The PDK used here is IHP SG13G2 with a modified .lib file: the timing, capacitance and power values were changed, while the .lef, .gds and wire RC files are unchanged. All results below are for the modified .lib, and differ from what the original PDK gives.

<file path="src/rtl/chip_link_host.sv">
// chip_link_host
// Host-side link to the my_chip 12-bit pin interface. Accepts an operand pair
// and op select from the system side, streams them to the chip four bits at a
// time, waits for the chip's result flag and reassembles the two result bytes
// into one 16-bit response (or reports a timeout).
//
// Ports:
//   clock, reset          single rising-edge clock, synchronous active-high reset
//   req_valid/req_ready   request handshake; req_a, req_b operands, req_op 1=add 0=mul
//   rsp_valid/rsp_ready   response handshake; rsp_data {hi,lo}, rsp_err timeout flag
//   link_out[11:0]        to chip io_in: [3:0] A nibble, [7:4] B nibble, [8] op, [9] strobe
//   link_in[11:0]         from chip io_out: [7:0] result byte, [8] valid flag
module chip_link_host #(
   parameter int TIMEOUT_CYCLES = 32
) (
   input  logic        clock,
   input  logic        reset,
   input  logic        req_valid,
   output logic        req_ready,
   input  logic [15:0] req_a,
   input  logic [15:0] req_b,
   input  logic        req_op,
   output logic        rsp_valid,
   input  logic        rsp_ready,
   output logic [15:0] rsp_data,
   output logic        rsp_err,
   output logic [11:0] link_out,
   input  logic [11:0] link_in
);

   typedef enum logic [2:0] {
      ST_IDLE,
      ST_SEND,
      ST_COMMIT,
      ST_WAIT,
      ST_CAP_HI,
      ST_RESP
   } state_t;

   localparam logic [7:0] TIMEOUT_LAST = 8'(TIMEOUT_CYCLES - 1);

   state_t      state, state_next;
   logic [1:0]  nib_idx, nib_next;
   logic [7:0]  timer, timer_next;
   logic [15:0] a_reg, b_reg;
   logic        op_reg;
   logic [7:0]  lo_byte;
   logic [15:0] rsp_data_next;
   logic        rsp_err_next;
   logic [11:0] link_next;

   // On the accept cycle the operand registers are not loaded yet, so the
   // first nibble has to come straight from the request inputs.
   logic [15:0] a_src, b_src;
   logic        op_src;
   logic [3:0]  a_nib, b_nib;

   // Upper link_in bits carry nothing the host uses.
   logic        link_in_unused;

   assign link_in_unused = ^link_in[11:9];

   assign a_src  = (state == ST_IDLE) ? req_a  : a_reg;
   assign b_src  = (state == ST_IDLE) ? req_b  : b_reg;
   assign op_src = (state == ST_IDLE) ? req_op : op_reg;
   assign a_nib  = a_src[{nib_next, 2'b00} +: 4];
   assign b_nib  = b_src[{nib_next, 2'b00} +: 4];

   assign req_ready = (state == ST_IDLE) && !reset;
   assign rsp_valid = (state == ST_RESP);

   always_comb begin
      state_next    = state;
      nib_next      = nib_idx;
      timer_next    = timer;
      rsp_data_next = rsp_data;
      rsp_err_next  = rsp_err;

      case (state)
         ST_IDLE: begin
            if (req_valid) begin
               state_next = ST_SEND;
               nib_next   = 2'd0;
            end
         end
         ST_SEND: begin
            if (nib_idx == 2'd3) begin
               state_next = ST_COMMIT;
            end else begin
               nib_next = nib_idx + 2'd1;
            end
         end
         ST_COMMIT: begin
            state_next = ST_WAIT;
            timer_next = 8'd0;
         end
         ST_WAIT: begin
            // A valid flag on the final counted cycle still wins over timeout.
            if (link_in[8]) begin
               state_next = ST_CAP_HI;
            end else if (timer == TIMEOUT_LAST) begin
               state_next    = ST_RESP;
               rsp_data_next = 16'h0000;
               rsp_err_next  = 1'b1;
            end else begin
               timer_next = timer + 8'd1;
            end
         end
         ST_CAP_HI: begin
            state_next    = ST_RESP;
            rsp_data_next = {link_in[7:0], lo_byte};
            rsp_err_next  = 1'b0;
         end
         ST_RESP: begin
            if (rsp_ready) begin
               state_next = ST_IDLE;
            end
         end
         default: begin
            state_next = ST_IDLE;
         end
      endcase

      // link_out is registered, so it is decoded from the state being entered.
      link_next = 12'h000;
      case (state_next)
         ST_SEND:   link_next = {2'b00, 1'b1, op_src, b_nib, a_nib};
         ST_COMMIT: link_next = {2'b00, 1'b1, op_src, 8'h00};
         ST_WAIT,
         ST_CAP_HI: link_next = {2'b00, 1'b0, op_src, 8'h00};
         default:   link_next = 12'h000;
      endcase
   end

   always_ff @(posedge clock) begin
      if (reset) begin
         state    <= ST_IDLE;
         nib_idx  <= 2'd0;
         timer    <= 8'd0;
         a_reg    <= 16'h0000;
         b_reg    <= 16'h0000;
         op_reg   <= 1'b0;
         lo_byte  <= 8'h00;
         rsp_data <= 16'h0000;
         rsp_err  <= 1'b0;
         link_out <= 12'h000;
      end else begin
         state    <= state_next;
         nib_idx  <= nib_next;
         timer    <= timer_next;
         rsp_data <= rsp_data_next;
         rsp_err  <= rsp_err_next;
         link_out <= link_next;
         if (state == ST_IDLE && req_valid) begin
            a_reg  <= req_a;
            b_reg  <= req_b;
            op_reg <= req_op;
         end
         if (state == ST_WAIT && link_in[8]) begin
            lo_byte <= link_in[7:0];
         end
      end
   end

endmodule

</file>
<file path="config.mk">
export PLATFORM = ihp-sg13g2
export DESIGN_NAME = chip_link_host
export DESIGN_NICKNAME = d
export VERILOG_FILES = /design/src/rtl/chip_link_host.sv
export SDC_FILE = /design/constraint.sdc
export NUM_CORES = 1
export LEC_CHECK = 0
export ABC_AREA = 0
export BUFFER_PORTS_ARGS = -buffer_cell sg13g2_buf_2
export CAP_MARGIN = 15
export CORE_MARGIN = 24
export CORE_UTILIZATION = 40
export DETAILED_ROUTE_END_ITERATION = 6
export LIB_FILES = /design/modified/sg13g2_stdcell_typ_1p20V_25C.lib
export PLACE_DENSITY_LB_ADDON = 0.1
export SYNTH_ARGS = -nofsm -noshare
export SYNTH_HDL_FRONTEND = slang
export SYNTH_SLANG_ARGS = --single-unit
</file>
<file path="constraint.sdc">
create_clock -name clock -period 1.8 [get_ports clock]
set_input_delay 0.27 -clock clock [delete_from_list [all_inputs] [get_ports clock]]
set_output_delay 0.27 -clock clock [all_outputs]
set_load 0.01 [all_outputs]
</file>
<file path="ihp-sg13g2_excerpts/config.mk">
# From ihp-sg13g2/config.mk (excerpt)
# A value set with ?= is a default, which the design's own settings replace.
export DONT_USE_CELLS += \
sg13g2_lgcp_1 \
sg13g2_sighold \
sg13g2_slgcp_1 \
sg13g2_dfrbp_2
export MIN_ROUTING_LAYER    ?= Metal2
export MAX_ROUTING_LAYER    ?= Metal5
</file>
<file path="ihp-sg13g2_excerpts/tech.lef">
# From ihp-sg13g2/lef/sg13g2_tech.lef (excerpt)
LAYER Metal2
  TYPE ROUTING ;
  DIRECTION VERTICAL ;
  PITCH 0.48 ;
  WIDTH 0.20 ;
END Metal2
LAYER Metal3
  TYPE ROUTING ;
  DIRECTION HORIZONTAL ;
  PITCH 0.42 ;
  WIDTH 0.20 ;
END Metal3
LAYER Metal4
  TYPE ROUTING ;
  DIRECTION VERTICAL ;
  PITCH 0.48 ;
  WIDTH 0.20 ;
END Metal4
LAYER Metal5
  TYPE ROUTING ;
  DIRECTION HORIZONTAL ;
  PITCH 0.42 ;
  WIDTH 0.20 ;
END Metal5
# From ihp-sg13g2/lef/sg13g2_stdcell.lef (excerpt)
SITE CoreSite
  CLASS CORE ;
  SIZE 0.48 BY 3.78 ;
END CoreSite
</file>
<file path="ihp-sg13g2_excerpts/setRC.tcl">
# From ihp-sg13g2/setRC.tcl (excerpt)
# kohm/um and pF/um, for estimates until the routed wires are extracted.
set_layer_rc -layer Metal2 -resistance 2.53519E-03 -capacitance 1.69121E-04
set_layer_rc -layer Metal3 -resistance 1.54329E-03 -capacitance 1.82832E-04
set_layer_rc -layer Metal4 -resistance 6.31424E-04 -capacitance 1.66454E-04
set_layer_rc -layer Metal5 -resistance 6.84051E-04 -capacitance 8.57431E-05
set_wire_rc -signal -resistance 2.07259E-03 -capacitance 1.73072E-04
set_wire_rc -clock -resistance 2.48603E-03 -capacitance 1.44812E-04
</file>
<file path="ihp-sg13g2_excerpts/modified/cells.lib">
/* modified .lib: these are not the original PDK's values */
/* An excerpt, not the whole library; the values are the modified ones that the flow read. Cells:
   for some kinds of gate, the type with the most total area after synthesis of the first run. Some
   cells of the worst setup path after layout of the first run are included. Some of that path's
   arcs have their delay table, with only the index points near the path's slews and loads. Where
   several tables fit an arc's edges, the slowest sets its delay; tables that set no delay on this
   path are left out. The other tables are samples, cut to their first index points. Other cells,
   attributes and tables are omitted. */
/* /design/modified/sg13g2_stdcell_typ_1p20V_25C.lib (modified) */
library (sg13g2_stdcell_typ_1p20V_25C) {
  delay_model : table_lookup;
  capacitive_load_unit (1,pf);
  leakage_power_unit : "1pW";
  time_unit : "1ns";
  voltage_unit : "1V";
  input_threshold_pct_fall : 50;
  input_threshold_pct_rise : 50;
  nom_voltage : 1.2;
  output_threshold_pct_fall : 50;
  output_threshold_pct_rise : 50;
  slew_lower_threshold_pct_fall : 20;
  slew_lower_threshold_pct_rise : 20;
  slew_upper_threshold_pct_fall : 80;
  slew_upper_threshold_pct_rise : 80;
  power_lut_template (POWER_7x7ds1) {
    variable_1 : input_transition_time;
    variable_2 : total_output_net_capacitance;
  }
  lu_table_template (TIMING_DELAY_7x7ds1) {
    variable_1 : input_net_transition;
    variable_2 : total_output_net_capacitance;
  }
  power_lut_template (passive_POWER_7x1ds1) {
    variable_1 : input_transition_time;
  }
  cell (sg13g2_a21oi_1) {
    area : 9.072;
    cell_leakage_power : 128.214;
    pin (Y) {
      direction : "output";
      function : "!((A1*A2)+B1)";
      max_capacitance : 0.3;
      timing () {
        related_pin : "A1";
        timing_sense : negative_unate;
        timing_type : combinational;
        cell_rise (TIMING_DELAY_7x7ds1) {
          index_1 ("0.0186, 0.0966, 0.174");
          index_2 ("0.001, 0.0234, 0.039");
          values ( \
            "0.0750563, 0.285925, 0.429978", \
            "0.116236, 0.337859, 0.48259", \
            "0.138779, 0.381523, 0.528096" \
          );
        }
      }
      internal_power () {
        related_pin : "B1";
        rise_power (POWER_7x7ds1) {
          index_1 ("0.0186, 0.0966, 0.174");
          index_2 ("0.001, 0.0234, 0.039");
          values ( \
            "0.00246935, 0.00296204, 0.00291659", \
            "0.0024039, 0.00268801, 0.0027409", \
            "0.00257347, 0.00260372, 0.00266924" \
          );
        }
      }
    }
    pin (A1) {
      direction : "input";
      capacitance : 0.0029235;
    }
    pin (A2) {
      direction : "input";
      capacitance : 0.00295801;
    }
    pin (B1) {
      direction : "input";
      capacitance : 0.00279194;
    }
  }
  cell (sg13g2_and3_1) {
    area : 12.7008;
    cell_leakage_power : 186.261;
    pin (X) {
      direction : "output";
      function : "(A*B*C)";
      max_capacitance : 0.3;
      timing () {
        related_pin : "A";
        timing_sense : positive_unate;
        timing_type : combinational;
        cell_rise (TIMING_DELAY_7x7ds1) {
          index_1 ("0.0186, 0.0966, 0.174");
          index_2 ("0.001, 0.0234, 0.039");
          values ( \
            "0.152831, 0.281364, 0.356101", \
            "0.20689, 0.336291, 0.411517", \
            "0.246243, 0.378253, 0.453517" \
          );
        }
      }
    }
    pin (A) {
      direction : "input";
      capacitance : 0.00355001;
    }
    pin (B) {
      direction : "input";
      capacitance : 0.00352017;
    }
    pin (C) {
      direction : "input";
      capacitance : 0.00353147;
    }
  }
  cell (sg13g2_buf_1) {
    area : 7.2576;
    cell_leakage_power : 76.1187;
    pin (X) {
      direction : "output";
      function : "A";
      max_capacitance : 0.3;
    }
    pin (A) {
      direction : "input";
      capacitance : 0.00228602;
    }
  }
  cell (sg13g2_buf_2) {
    area : 9.072;
    pin (X) {
      direction : "output";
      function : "A";
      max_capacitance : 0.6;
      timing () {
        related_pin : "A";
        timing_sense : positive_unate;
        timing_type : combinational;
        cell_fall (TIMING_DELAY_7x7ds1) {
          index_1 ("0.0966, 0.174");
          index_2 ("0.001, 0.0468");
          values ( \
            "0.121661, 0.200186", \
            "0.151477, 0.232384" \
          );
        }
      }
    }
    pin (A) {
      direction : "input";
      capacitance : 0.00264545;
    }
  }
  cell (sg13g2_buf_8) {
    area : 23.5872;
    pin (X) {
      direction : "output";
      function : "A";
      max_capacitance : 2.4;
      timing () {
        related_pin : "A";
        timing_sense : positive_unate;
        timing_type : combinational;
        cell_fall (TIMING_DELAY_7x7ds1) {
          index_1 ("0.0186, 0.0966, 0.174");
          index_2 ("0.001, 0.1872");
          values ( \
            "0.078801, 0.16073", \
            "0.125247, 0.208689", \
            "0.156171, 0.242317" \
          );
        }
      }
    }
    pin (A) {
      direction : "input";
      capacitance : 0.00865144;
    }
  }
  cell (sg13g2_dfrbpq_1) {
    area : 48.9888;
    cell_leakage_power : 454.359;
    pin (Q) {
      direction : "output";
      function : "IQ";
      max_capacitance : 0.3;
    }
    pin (CLK) {
      direction : "input";
      capacitance : 0.00357289;
      internal_power () {
        rise_power (passive_POWER_7x1ds1) {
          index_1 ("0.0186, 0.0966");
          values ( \
            "0.0079537, 0.00767556" \
          );
        }
      }
    }
    pin (D) {
      direction : "input";
      capacitance : 0.00183131;
    }
    pin (RESET_B) {
      direction : "input";
      capacitance : 0.00656179;
    }
    ff (IQ,IQN) {
      clear : "RESET_B'";
      clocked_on : "CLK";
      next_state : "D";
    }
  }
  cell (sg13g2_dfrbpq_2) {
    area : 50.8032;
    pin (Q) {
      direction : "output";
      function : "IQ";
      max_capacitance : 0.6;
      timing () {
        related_pin : "CLK";
        timing_sense : non_unate;
        timing_type : rising_edge;
        cell_rise (TIMING_DELAY_7x7ds1) {
          index_1 ("0.0186, 0.0966");
          index_2 ("0.001, 0.0468");
          values ( \
            "0.254568, 0.363652", \
            "0.311643, 0.420713" \
          );
        }
      }
    }
    pin (CLK) {
      direction : "input";
      capacitance : 0.00358499;
    }
    pin (D) {
      direction : "input";
      capacitance : 0.00183603;
    }
    pin (RESET_B) {
      direction : "input";
      capacitance : 0.00661863;
    }
    ff (IQ,IQN) {
      clear : "RESET_B'";
      clocked_on : "CLK";
      next_state : "D";
    }
  }
  cell (sg13g2_inv_1) {
    area : 5.4432;
    cell_leakage_power : 76.8639;
    pin (Y) {
      direction : "output";
      function : "!(A)";
      max_capacitance : 0.3;
      timing () {
        related_pin : "A";
        timing_sense : negative_unate;
        timing_type : combinational;
        cell_rise (TIMING_DELAY_7x7ds1) {
          index_1 ("0.0186, 0.0966");
          index_2 ("0.001, 0.0234, 0.039");
          values ( \
            "0.0380447, 0.157059, 0.237053", \
            "0.0736918, 0.235651, 0.318833" \
          );
        }
      }
    }
    pin (A) {
      direction : "input";
      capacitance : 0.00295347;
    }
  }
  cell (sg13g2_mux2_1) {
    area : 18.144;
    cell_leakage_power : 325.167;
    pin (X) {
      direction : "output";
      function : "(!S*A0)+(S*A1)";
      max_capacitance : 0.3;
      timing () {
        related_pin : "A0";
        timing_sense : positive_unate;
        timing_type : combinational;
        cell_rise (TIMING_DELAY_7x7ds1) {
          index_1 ("0.0186, 0.0966");
          index_2 ("0.001, 0.0234, 0.039");
          values ( \
            "0.0824283, 0.156109, 0.202423", \
            "0.119481, 0.193509, 0.239924" \
          );
        }
      }
    }
    pin (A0) {
      direction : "input";
      capacitance : 0.00319763;
    }
    pin (A1) {
      direction : "input";
      capacitance : 0.0033173;
    }
    pin (S) {
      direction : "input";
      capacitance : 0.00580786;
    }
  }
  cell (sg13g2_nand2_1) {
    area : 7.2576;
    cell_leakage_power : 54.4346;
    pin (Y) {
      direction : "output";
      function : "!(A*B)";
      max_capacitance : 0.3;
      internal_power () {
        related_pin : "B";
        rise_power (POWER_7x7ds1) {
          index_1 ("0.0186, 0.0966, 0.174");
          index_2 ("0.001, 0.0234, 0.039");
          values ( \
            "0.00128516, 0.00138236, 0.0013661", \
            "0.00118465, 0.00129268, 0.0012961", \
            "0.0012613, 0.00125205, 0.0012765" \
          );
        }
      }
    }
    pin (A) {
      direction : "input";
      capacitance : 0.00279935;
    }
    pin (B) {
      direction : "input";
      capacitance : 0.00288878;
    }
  }
  cell (sg13g2_nand3_1) {
    area : 9.072;
    pin (Y) {
      direction : "output";
      function : "!(A*B*C)";
      max_capacitance : 0.3;
      timing () {
        related_pin : "C";
        timing_sense : negative_unate;
        timing_type : combinational;
        cell_fall (TIMING_DELAY_7x7ds1) {
          index_1 ("0.0186, 0.0966, 0.174");
          index_2 ("0.001, 0.0234");
          values ( \
            "0.100586, 0.338823", \
            "0.145892, 0.393823", \
            "0.175805, 0.440322" \
          );
        }
      }
    }
    pin (A) {
      direction : "input";
      capacitance : 0.00279338;
    }
    pin (B) {
      direction : "input";
      capacitance : 0.00291921;
    }
    pin (C) {
      direction : "input";
      capacitance : 0.00288979;
    }
  }
  cell (sg13g2_nor2_1) {
    area : 7.2576;
    cell_leakage_power : 56.388;
    pin (Y) {
      direction : "output";
      function : "!(A+B)";
      max_capacitance : 0.3;
    }
    pin (A) {
      direction : "input";
      capacitance : 0.00328393;
    }
    pin (B) {
      direction : "input";
      capacitance : 0.00315258;
    }
  }
  cell (sg13g2_nor3_2) {
    area : 16.3296;
    pin (Y) {
      direction : "output";
      function : "!(A+B+C)";
      max_capacitance : 0.6;
      timing () {
        related_pin : "C";
        timing_sense : negative_unate;
        timing_type : combinational;
        cell_rise (TIMING_DELAY_7x7ds1) {
          index_1 ("0.0186, 0.0966, 0.174");
          index_2 ("0.001, 0.0468, 0.078");
          values ( \
            "0.0782435, 0.428459, 0.660383", \
            "0.117501, 0.477998, 0.711133", \
            "0.141607, 0.529727, 0.762766" \
          );
        }
      }
    }
    pin (A) {
      direction : "input";
      capacitance : 0.00622047;
    }
    pin (B) {
      direction : "input";
      capacitance : 0.00621194;
    }
    pin (C) {
      direction : "input";
      capacitance : 0.0060176;
    }
  }
  cell (sg13g2_o21ai_1) {
    area : 9.072;
    cell_leakage_power : 103.845;
    pin (Y) {
      direction : "output";
      function : "!((A1+A2)*B1)";
      max_capacitance : 0.3;
      timing () {
        related_pin : "A1";
        timing_sense : negative_unate;
        timing_type : combinational;
        cell_rise (TIMING_DELAY_7x7ds1) {
          index_1 ("0.0186, 0.0966");
          index_2 ("0.001, 0.0234");
          values ( \
            "0.0768677, 0.257171", \
            "0.109651, 0.294437" \
          );
        }
      }
    }
    pin (A1) {
      direction : "input";
      capacitance : 0.00330412;
    }
    pin (A2) {
      direction : "input";
      capacitance : 0.00327379;
    }
    pin (B1) {
      direction : "input";
      capacitance : 0.00314544;
    }
  }
  cell (sg13g2_or3_2) {
    area : 14.5152;
    cell_leakage_power : 177.2;
    pin (X) {
      direction : "output";
      function : "(A+B+C)";
      max_capacitance : 0.6;
      timing () {
        related_pin : "A";
        timing_sense : positive_unate;
        timing_type : combinational;
        cell_rise (TIMING_DELAY_7x7ds1) {
          index_1 ("0.0186, 0.0966");
          index_2 ("0.001, 0.0468, 0.078");
          values ( \
            "0.0953199, 0.189601, 0.245828", \
            "0.151354, 0.24654, 0.302604" \
          );
        }
      }
    }
    pin (A) {
      direction : "input";
      capacitance : 0.00312868;
    }
    pin (B) {
      direction : "input";
      capacitance : 0.00305106;
    }
    pin (C) {
      direction : "input";
      capacitance : 0.00290002;
    }
  }
  cell (sg13g2_tiehi) {
    area : 7.2576;
    cell_leakage_power : 67.3567;
    pin (L_HI) {
      direction : "output";
      function : "1";
    }
  }
  cell (sg13g2_xor2_1) {
    area : 14.5152;
    cell_leakage_power : 192.21;
    pin (X) {
      direction : "output";
      function : "(A^B)";
      max_capacitance : 0.3;
      timing () {
        related_pin : "B";
        timing_sense : positive_unate;
        timing_type : combinational;
        when : "!A";
        cell_fall (TIMING_DELAY_7x7ds1) {
          index_1 ("0.174, 0.3294, 0.6408");
          index_2 ("0.001, 0.0234");
          values ( \
            "0.182803, 0.27038", \
            "0.224087, 0.315938", \
            "0.27847, 0.379665" \
          );
        }
      }
    }
    pin (A) {
      direction : "input";
      capacitance : 0.00540055;
    }
    pin (B) {
      direction : "input";
      capacitance : 0.00482747;
    }
  }
}
</file>
The following results are with the modified .lib, not the original.
Yosys cells after proc, flatten, opt, wreduce, memory -nomap -nowiden
Index checks and enable logic that the tools add are counted.
W data, S select, Z words.
- reductions and logical operators: 10
- muxes and demuxes: 22
- $add $sub $neg: 2
- shift operators: 2
- equal/unequal tests: 14
- operators by type and width (cell ; count):
    $mux W16 ; 4
    $pmux W16 S2 ; 1
    $shiftx A16 B5 Y4 ; 2
    $pmux W10 S3 ; 1
    $pmux W3 S6 ; 1
    $mux W8 ; 2
    $pmux W8 S2 ; 1
    $mux W3 ; 5
    $eq A3 B2 Y1 const B ; 4
    $eq A3 B3 Y1 const B ; 3
    $add A8 B1 Y8 const B ; 1
    $eq A8 B5 Y1 const B ; 1
    $eq A3 B1 Y1 const B ; 2
    $ne A2 B2 Y1 const B ; 3
    $reduce_and A3 Y1 ; 2
    $mux W2 ; 2
    $pmux W2 S2 ; 1
    $reduce_bool A2 Y1 ; 2
    $logic_and A1 B1 Y1 ; 3
    $logic_not A3 Y1 ; 1
    $mux W1 ; 3
    $add A2 B1 Y2 const B ; 1
    $eq A2 B2 Y1 const B ; 1
    $pmux W1 S2 ; 1
    2 further kinds ; 2
- output and inout port bits: 31
- logic and storage cells: 60
- register bits after elaboration: 83
- bits of input ports: 49

Depth between registers and ports, before layout
Gate-level depths: netlist of the first run.
- depth in word-level cells: 7
- gate-level depth with buffers: 9
- gate-level depth less buffers: 5

Least setup slack after synthesis of the first run
Ideal clock, no wire load.
- path type: register to register
- start point: register timer[1]
- end point: register rsp_data[1]
- period minus slack after synthesis: 1.846 ns
- arrival: 1.636 ns
- required time: 1.590 ns
- path slack: -0.046 ns
- path buffers: 1
- stages on the path, launching flop included: 7
- setup time: 0.210 ns
- cell sequence: dfrbpq_1 > nand3_1 > nor4_2 > a21oi_2 > buf_4 > a22oi_1 > nor2_1
- word-level cells in the longest chain between the ends: 3
- ends and longest elaborated chain (element ; RTL line ; text):
    from (decl) ; 44 ; logic [7:0] timer, timer_next;
    from (signal assigned) ; 150 ; timer <= timer_next;
    $eq A8 B5 Y1 ; 101 ; end else if (timer == TIMEOUT_LAST) begin
    $ne A2 B2 Y1 (no source line) ; -- ;
    $reduce_and A3 Y1 (no source line) ; -- ;
    to (signal assigned) ; 151 ; rsp_data <= rsp_data_next;
    to (decl) ; 25 ; output logic [15:0] rsp_data,
No other way between the ends.
A chain may end at the register's enable or synchronous reset.

Final worst setup path of the first run
- start point: register timer[1]
- end point: register timer[7]
- word-level cells in the longest chain between the ends: 4
- elaborated cells on any way between the ends: 7
- those cells by class: add/sub (1); eq/ne (2); mux (3); reduce/logical (1)
- ends and longest elaborated chain (element ; RTL line ; text):
    $add A8 B1 Y8 ; 106 ; timer_next = timer + 8'd1;
    $mux W8 ; 101 ;
    $mux W8 ; 99 ; if (link_in[8]) begin
    $pmux W8 S2 ; 79 ; case (state)
Several ways; a longest one is shown, not always the timed one. The select of a mux whose other input is x is not followed.

The excerpt's cells in the synthesized netlist of the first run
- cells by type (library cell ; count ; area of all instances (um2)):
    dfrbpq_1 ; 79 ; 3870.1
    nand2_1 ; 86 ; 624.2
    a21oi_1 ; 67 ; 607.8
    and3_1 ; 21 ; 266.7
    nor2_1 ; 32 ; 232.2
    o21ai_1 ; 24 ; 217.7
    buf_1 ; 26 ; 188.7
    inv_1 ; 27 ; 147.0
    buf_8 ; 6 ; 141.5
    nand3_1 ; 15 ; 136.1
    buf_2 ; 7 ; 63.5
    mux2_1 ; 2 ; 36.3
    nor3_2 ; 2 ; 32.7
    xor2_1 ; 2 ; 29.0
    or3_2 ; 1 ; 14.5
    tiehi ; 1 ; 7.3
    types not in the excerpt (19) ; 80 ; 910.1
    all cells ; 478 ; 7525.5

Cell delays on the worst setup path of the routed design of the first run
Loads are pin plus wire capacitance. Wire resistance can move a delay away from a plain table lookup.
- path type: register to register
- launch clock arrival: 0.4373 ns
- arc by arc (library cell ; pins ; edge in and out ; input wire delay (ns) ; input transition (ns) ; fanout ; load (pF) ; cell delay (ns) ; output arrival (ns)):
    dfrbpq_2 ; CLK->Q ; rise->rise ; 0.0000 ; 0.0487 ; 2 ; 0.0063 ; 0.2893 ; 0.7266
    nand3_1 ; C->Y ; rise->fall ; 0.0000 ; 0.0433 ; 1 ; 0.0064 ; 0.1733 ; 0.9000
    buf_2 ; A->X ; fall->fall ; 0.0001 ; 0.1364 ; 3 ; 0.0157 ; 0.1625 ; 1.0626
    buf_1 ; A->X ; fall->fall ; 0.0002 ; 0.0493 ; 1 ; 0.0115 ; 0.1146 ; 1.1774
    buf_8 ; A->X ; fall->fall ; 0.0002 ; 0.0560 ; 2 ; 0.0126 ; 0.1062 ; 1.2837
    nor3_2 ; C->Y ; fall->rise ; 0.0002 ; 0.0270 ; 3 ; 0.0146 ; 0.1869 ; 1.4708
    buf_1 ; A->X ; rise->rise ; 0.0002 ; 0.2128 ; 2 ; 0.0073 ; 0.1625 ; 1.6335
    nand4_1 ; A->Y ; rise->fall ; 0.0001 ; 0.0557 ; 1 ; 0.0055 ; 0.1865 ; 1.8200
    xor2_1 ; B->X ; fall->fall ; 0.0000 ; 0.1872 ; 1 ; 0.0048 ; 0.2013 ; 2.0214
    nor2_1 ; B->Y ; fall->rise ; 0.0001 ; 0.1036 ; 1 ; 0.0028 ; 0.1204 ; 2.1418
- arrival: 2.1418 ns
- required time: 2.0242 ns
- path slack: -0.1176 ns

The following results are with the modified .lib, not the original.
==> metrics, run 1 <==
status=finished, violations left; failing checks=max-fanout violations, negative setup slack; ANT cells=0; Max-slew headroom=0.822; die area=0.0343 mm2; area share of the largest cell type after synthesis=0.514; synthesized area per cell=15.7 um2; pins over their fanout limit=1; Die X=185 um; Final Hold Viols=0; largest area contributor in the netlist=dfrbpq_1; # setup viols final=25; drt first pass iters=4; pre-CTS setup slack=-0.186 ns; initial core utilization=0.416; clock sink total=79; GPL Wtd Cong=0.541; maximum clock path buffer count=2; total number of H-tree levels=4; Nets=785; Syn Inst Count=478; Max Freq=521 MHz; core area=0.0181 mm2; number of max-cap violations=0; CTS clk-pin slew, worst paths=0.05 ns; CP endpoint kind=flop; Root Driver=buf_4; worst hold slack=0.105 ns; drt drc=0; TNS Setup=-1.26 ns; vias per cell=5.24; Tot Pwr=0.00347 W; drt wl/cell=22.6 um; initial DRC count=153; Netlist Area Pre-Place=0.00753 mm2; CP max stage cell=dfrbpq_2; most common cell after layout, fill and taps aside=buf_1; largest net degree at the start of global routing=17; DR vias=3,922; post-synthesis sequential area ratio=0.514; die height=185 um; CP startpoint kind=flop; library cells used by synthesis=35; worst-path maximum fanout=3; cell family with most CP delay=simple AND/OR/NAND/NOR gates; fin. max-slew vios=0; Well Taps=0; Tmin final=1.92 ns; unrepaired setup endpoints after global routing=yes; final worst setup slack=-0.118 ns; CTS Hold Bufs=0; total track usage=0.0670; area delta synth->final=40.4%; most frequent cells in the layout=96 x buf_1, 85 x buf_2, 80 x nand2_1; GRT overflow=0; Critical Path RT=2.02 ns; critical path type=flop to flop; CTS tree=done; DP Wirelength=12,900 um; Slew @ Worst Pin=0.446 ns; Buffers & Inverters on Critical Path=4; CP peak stage delay=0.29 ns; global-route wire length before repair=26,100 um; P per Cell Area=328 mW/mm2; Max rail drop VDD=0.00696 V; total detailed-routing wirelength=17,000 um; crit-path cells=nand3_1 -> buf_2 -> buf_1 -> buf_8 -> nor3_2 -> buf_1 -> nand4_1 -> xor2_1 -> nor2_1; CP most frequent cell=buf_1; port bufs=74; largest cells by area after synthesis=dfrbpq_1 51%, nand2_1 8.3%, a21oi_1 8.1%, and3_1 3.5%, nor2_1 3.1%; flops & latches, synth=79; worst skew pair latency=0.44 ns; YS warnings=1; # IOs=80; Num CTS Buffers=17; clk_skew=0.00654 ns; initial antenna violation count=0; Pleak=567 nW; vias in the first global route=4,092; cell row count=35; Final ANT Viol Nets=0; layout cell share with drive strength beyond 1=0.255; Tcrit/Tclk final=1.07; CP arrival=2.14 ns; HP Class=primary input to flop
worst min-delay path: cells and delay by family:
| kind | cells | cell delay [ns] |
|---|---|---|
| AND/OR/NAND/NOR | 1 | 0.05 |
| buffers and inverters | 1 | 0.08 |
| AO/OA/AOI/OAI | 1 | 0.08 |
where the power goes:
group,switching [W],internal (W)
registers,0.0000188,0.00175
logic,0.000200,0.000164
clock network,0.000568,0.000768
synthesized netlist by cell type, drive strengths merged:
| library cell | n |
|---|---|
| a21oi | 69 |
| dfrbpq | 79 |
| tiehi | 1 |
| nand3 | 15 |
| a221oi | 3 |
| nand4 | 5 |
| xnor2 | 1 |
| nor3 | 12 |
| buf | 42 |
| and4 | 1 |
| nor2b | 4 |
| mux2 | 2 |
| nand2 | 87 |
| and3 | 21 |
| or2 | 1 |
| nor2 | 32 |
| nor4 | 4 |
| a21o | 9 |
| or3 | 1 |
| or4 | 1 |
| and2 | 4 |
| a22oi | 18 |
| xor2 | 2 |
| nand2b | 3 |
| nand3b | 9 |
| inv | 27 |
| tielo | 1 |
| o21ai | 24 |
kinds of logic after synthesis:
| logic type | synth area share |
|---|---|
| simple gates | 0.235 |
| flops | 0.514 |
| mux | 0.00482 |
| other cells | 0.00193 |
| buf+inv | 0.0776 |
| compound gates | 0.160 |
| xor+xnor | 0.00579 |
per-layer routing:
metal / vias to the layer above / global-route usage / wire [um]
Metal5: - / 0 / 0
Metal4: 0 / 0 / 352
Metal2: 1724 / 0.175 / 9580
Metal3: 64 / 0.101 / 7020
Metal1: 2134 / - / -
through the flow:
stage,std cells,area (um2),utilization
global placement,692,9290,0.513
global route,749,10600,0.584
detailed placement,692,9290,0.513
floorplan,557,8110,-
CTS,738,10000,0.553
finish,749,10600,0.584
path summary, 6_finish.rpt:
path	startpoint	endpoint	slack (ns)	cells past startpoint
worst max-delay path	timer[1]	timer[7]	-0.12	9
worst min-delay path	req_b[14]	b_reg[14]	0.11	3
worst max register to register	timer[1]	timer[7]	-0.12	9
worst min register to register	b_reg[5]	b_reg[5]	0.50	2
final cells by class:
class,instances,area [um2]
clock buffer,32,508
tie,81,588
inverter,27,149
timing repair buffer,202,2180
fill,1014,7530
multi-input combinational,328,3260
sequential,79,3880
what timing repair did:
action,4_1_cts,5_1_grt
setup buffers,14,12
gates resized for setup,22,67
pin swaps,18,45
setup endpoints to repair,55,66
(Power assumes the default switching activity.)
==> run 2: changes to the inputs <==
--- a/config.mk
+++ b/config.mk
@@ -8,7 +8,6 @@
 export ABC_AREA = 0
 export BUFFER_PORTS_ARGS = -buffer_cell sg13g2_buf_2
 export CAP_MARGIN = 15
-export CORE_MARGIN = 24
 export CORE_UTILIZATION = 40
 export DETAILED_ROUTE_END_ITERATION = 6
 export LIB_FILES = /design/modified/sg13g2_stdcell_typ_1p20V_25C.lib
The following results are with the modified .lib, not the original.
==> metrics, run 2 (synthesis results as in run 1) <==
Gate power share=0.098; cell family with most CP delay=simple AND/OR/NAND/NOR gates; cell row count=35; CP startpoint kind=flop; pre-CTS setup slack=-0.144 ns; clock sink total=79; DP Wirelength=11,900 um; # setup viols final=24; die height=172 um; # fillers=1,015; Pleak=574 nW; Switching Share=0.226; drt drc=0; Final Core Density=0.578; HP Class=primary input to flop; critical path startpoint=state[2]; reg-to-reg endpoint=timer[5]; CP arrival=2.08 ns; Int Pwr=0.00266 W; critical path type=flop to flop; CP peak stage delay=0.31 ns; Tmin final=1.87 ns; Die X=172 um; sequential share of power=0.513; failing checks=max-fanout violations, negative setup slack; Metal4 routed WL=289 um; total detailed-routing wirelength=15,800 um; final worst setup slack=-0.0724 ns; most common cell after layout, fill and taps aside=buf_2; maximum clock path buffer count=2; status=finished, violations left; largest net degree at the start of global routing=17; Slew @ Worst Pin=0.379 ns; net switching power=0.000779 W; core area=0.0181 mm2; Max rail drop VDD=0.00437 V; Max Freq=534 MHz; area delta synth->final=38.9%; GRT overflow=0; initial DRC count=185; TNS Setup=-0.672 ns; P per Cell Area=329 mW/mm2; wl on Metal2=8810 um; drt first pass iters=4; initial antenna violation count=0; worst hold slack=0.0848 ns; DR vias=3,935; unrepaired setup endpoints after global routing=yes; initial core utilization=0.416; Reg2Reg Depth=8; fin. max-slew vios=0; clock power share=0.388; CTS clk-pin slew, worst paths=0.05 ns; total number of H-tree levels=4; vias in the first global route=4,012; total track usage=0.0714; drt wl/cell=21.2 um; FF+latch area=0.00388 mm2; Critical R2R Launch=state[2]; worst-path maximum fanout=4; CP endpoint kind=flop; ANT cells=0; area of the multi-input gates=0.00329 mm2; Max-slew headroom=0.849; Well Taps=0; Tot Pwr=0.00344 W; CP most frequent cell=buf_1; Critical Path RT=2.01 ns; Nets=782; CP max stage cell=dfrbpq_2; number of max-cap violations=0; Final ANT Viol Nets=0; Final Hold Viols=0; Metal3 WL=6690 um; Hold EP=lo_byte[0]; worst skew pair latency=0.44 ns; hold path depth=2; Buffers & Inverters on Critical Path=3; die area=0.0296 mm2; pins over their fanout limit=1; Tcrit/Tclk final=1.04; global-route wire length before repair=24,500 um; GPL Wtd Cong=0.489; CTS tree=done; crit-path cells=buf_1 -> nand2b_1 -> buf_2 -> nor3_2 -> buf_1 -> and3_1 -> xnor2_1 -> nor2_1; flop2flop setup slack=-0.07 ns; vias per cell=5.27; port bufs=74; # IOs=80; Hold Crit Start=reset; Num CTS Buffers=17; clk_skew=0.0130 ns; layout cell share with drive strength beyond 1=0.276; Root Driver=buf_4; most frequent cells in the layout=102 x buf_2, 89 x buf_1, 79 x tiehi
## run 2: changes by cell type in the layout (fill, tap and decap cells not counted), sizes merged
cell / before / now
buf: 234 / 231
## run 2: worst register-to-register path, stage delays in order, from the launching register on
cell	delay, ns
dfrbpq_2	0.31
buf_1	0.10
nand2b_1	0.18
buf_2	0.15
nor3_2	0.25
buf_1	0.17
and3_1	0.24
xnor2_1	0.16
nor2_1	0.10
## run 2: per-stage QoR
step | cell area, um2 | std cells
floorplan | 8110 | 557
global placement | 9260 | 690
detailed placement | 9260 | 690
CTS | 10000 | 734
global route | 10500 | 746
finish | 10500 | 746
## run 2: timing repair
| action | CTS | global route |
|---|---|---|
| setup buffers | 12 | 13 |
| setup endpoints to repair | 46 | 70 |
| hold buffers | 0 | 0 |
| pin swaps | 19 | 46 |
| endpoints found under the hold margin | 0 | 0 |
| resized for setup | 25 | 68 |
## run 2: worst max path at each step
stage                        endpoint  cells after the start  slack [ns]
after floorplan           rsp_data[1]                      6       -0.03
after CTS                    timer[6]                      7       -0.05
after detailed placement  link_out[3]                      8       -0.14
after global placement    link_out[1]                      7       -0.12
after global routing         timer[6]                      7       -0.21
final                        timer[5]                      8       -0.07
## run 2: area by class of cell
type	instances	share of cell area
clock buffer	32	0.0486
sequential	79	0.371
inverter	27	0.0142
tie	81	0.0562
timing repair buffer	199	0.195
multi-input combinational	328	0.315
## run 2: layer usage
metal,share of wire,up-vias,GRT usage
Metal1,-,2131,-
Metal2,0.56,1728,0.177
Metal3,0.42,76,0.114
Metal4,0.018,0,0
Metal5,0,-,0
## run 2: power by group through the flow
stage	clock network [W]	logic (W)	registers [W]
4_1_cts	0.00139	0.000308	0.00177
6_report	0.00134	0.000339	0.00177
3_3_place_gp	0	0.000291	0.00179
3_5_place_dp	0	0.000294	0.00179
5_1_grt	0.00146	0.000377	0.00177
2_1_floorplan	0	0.000168	0.00179
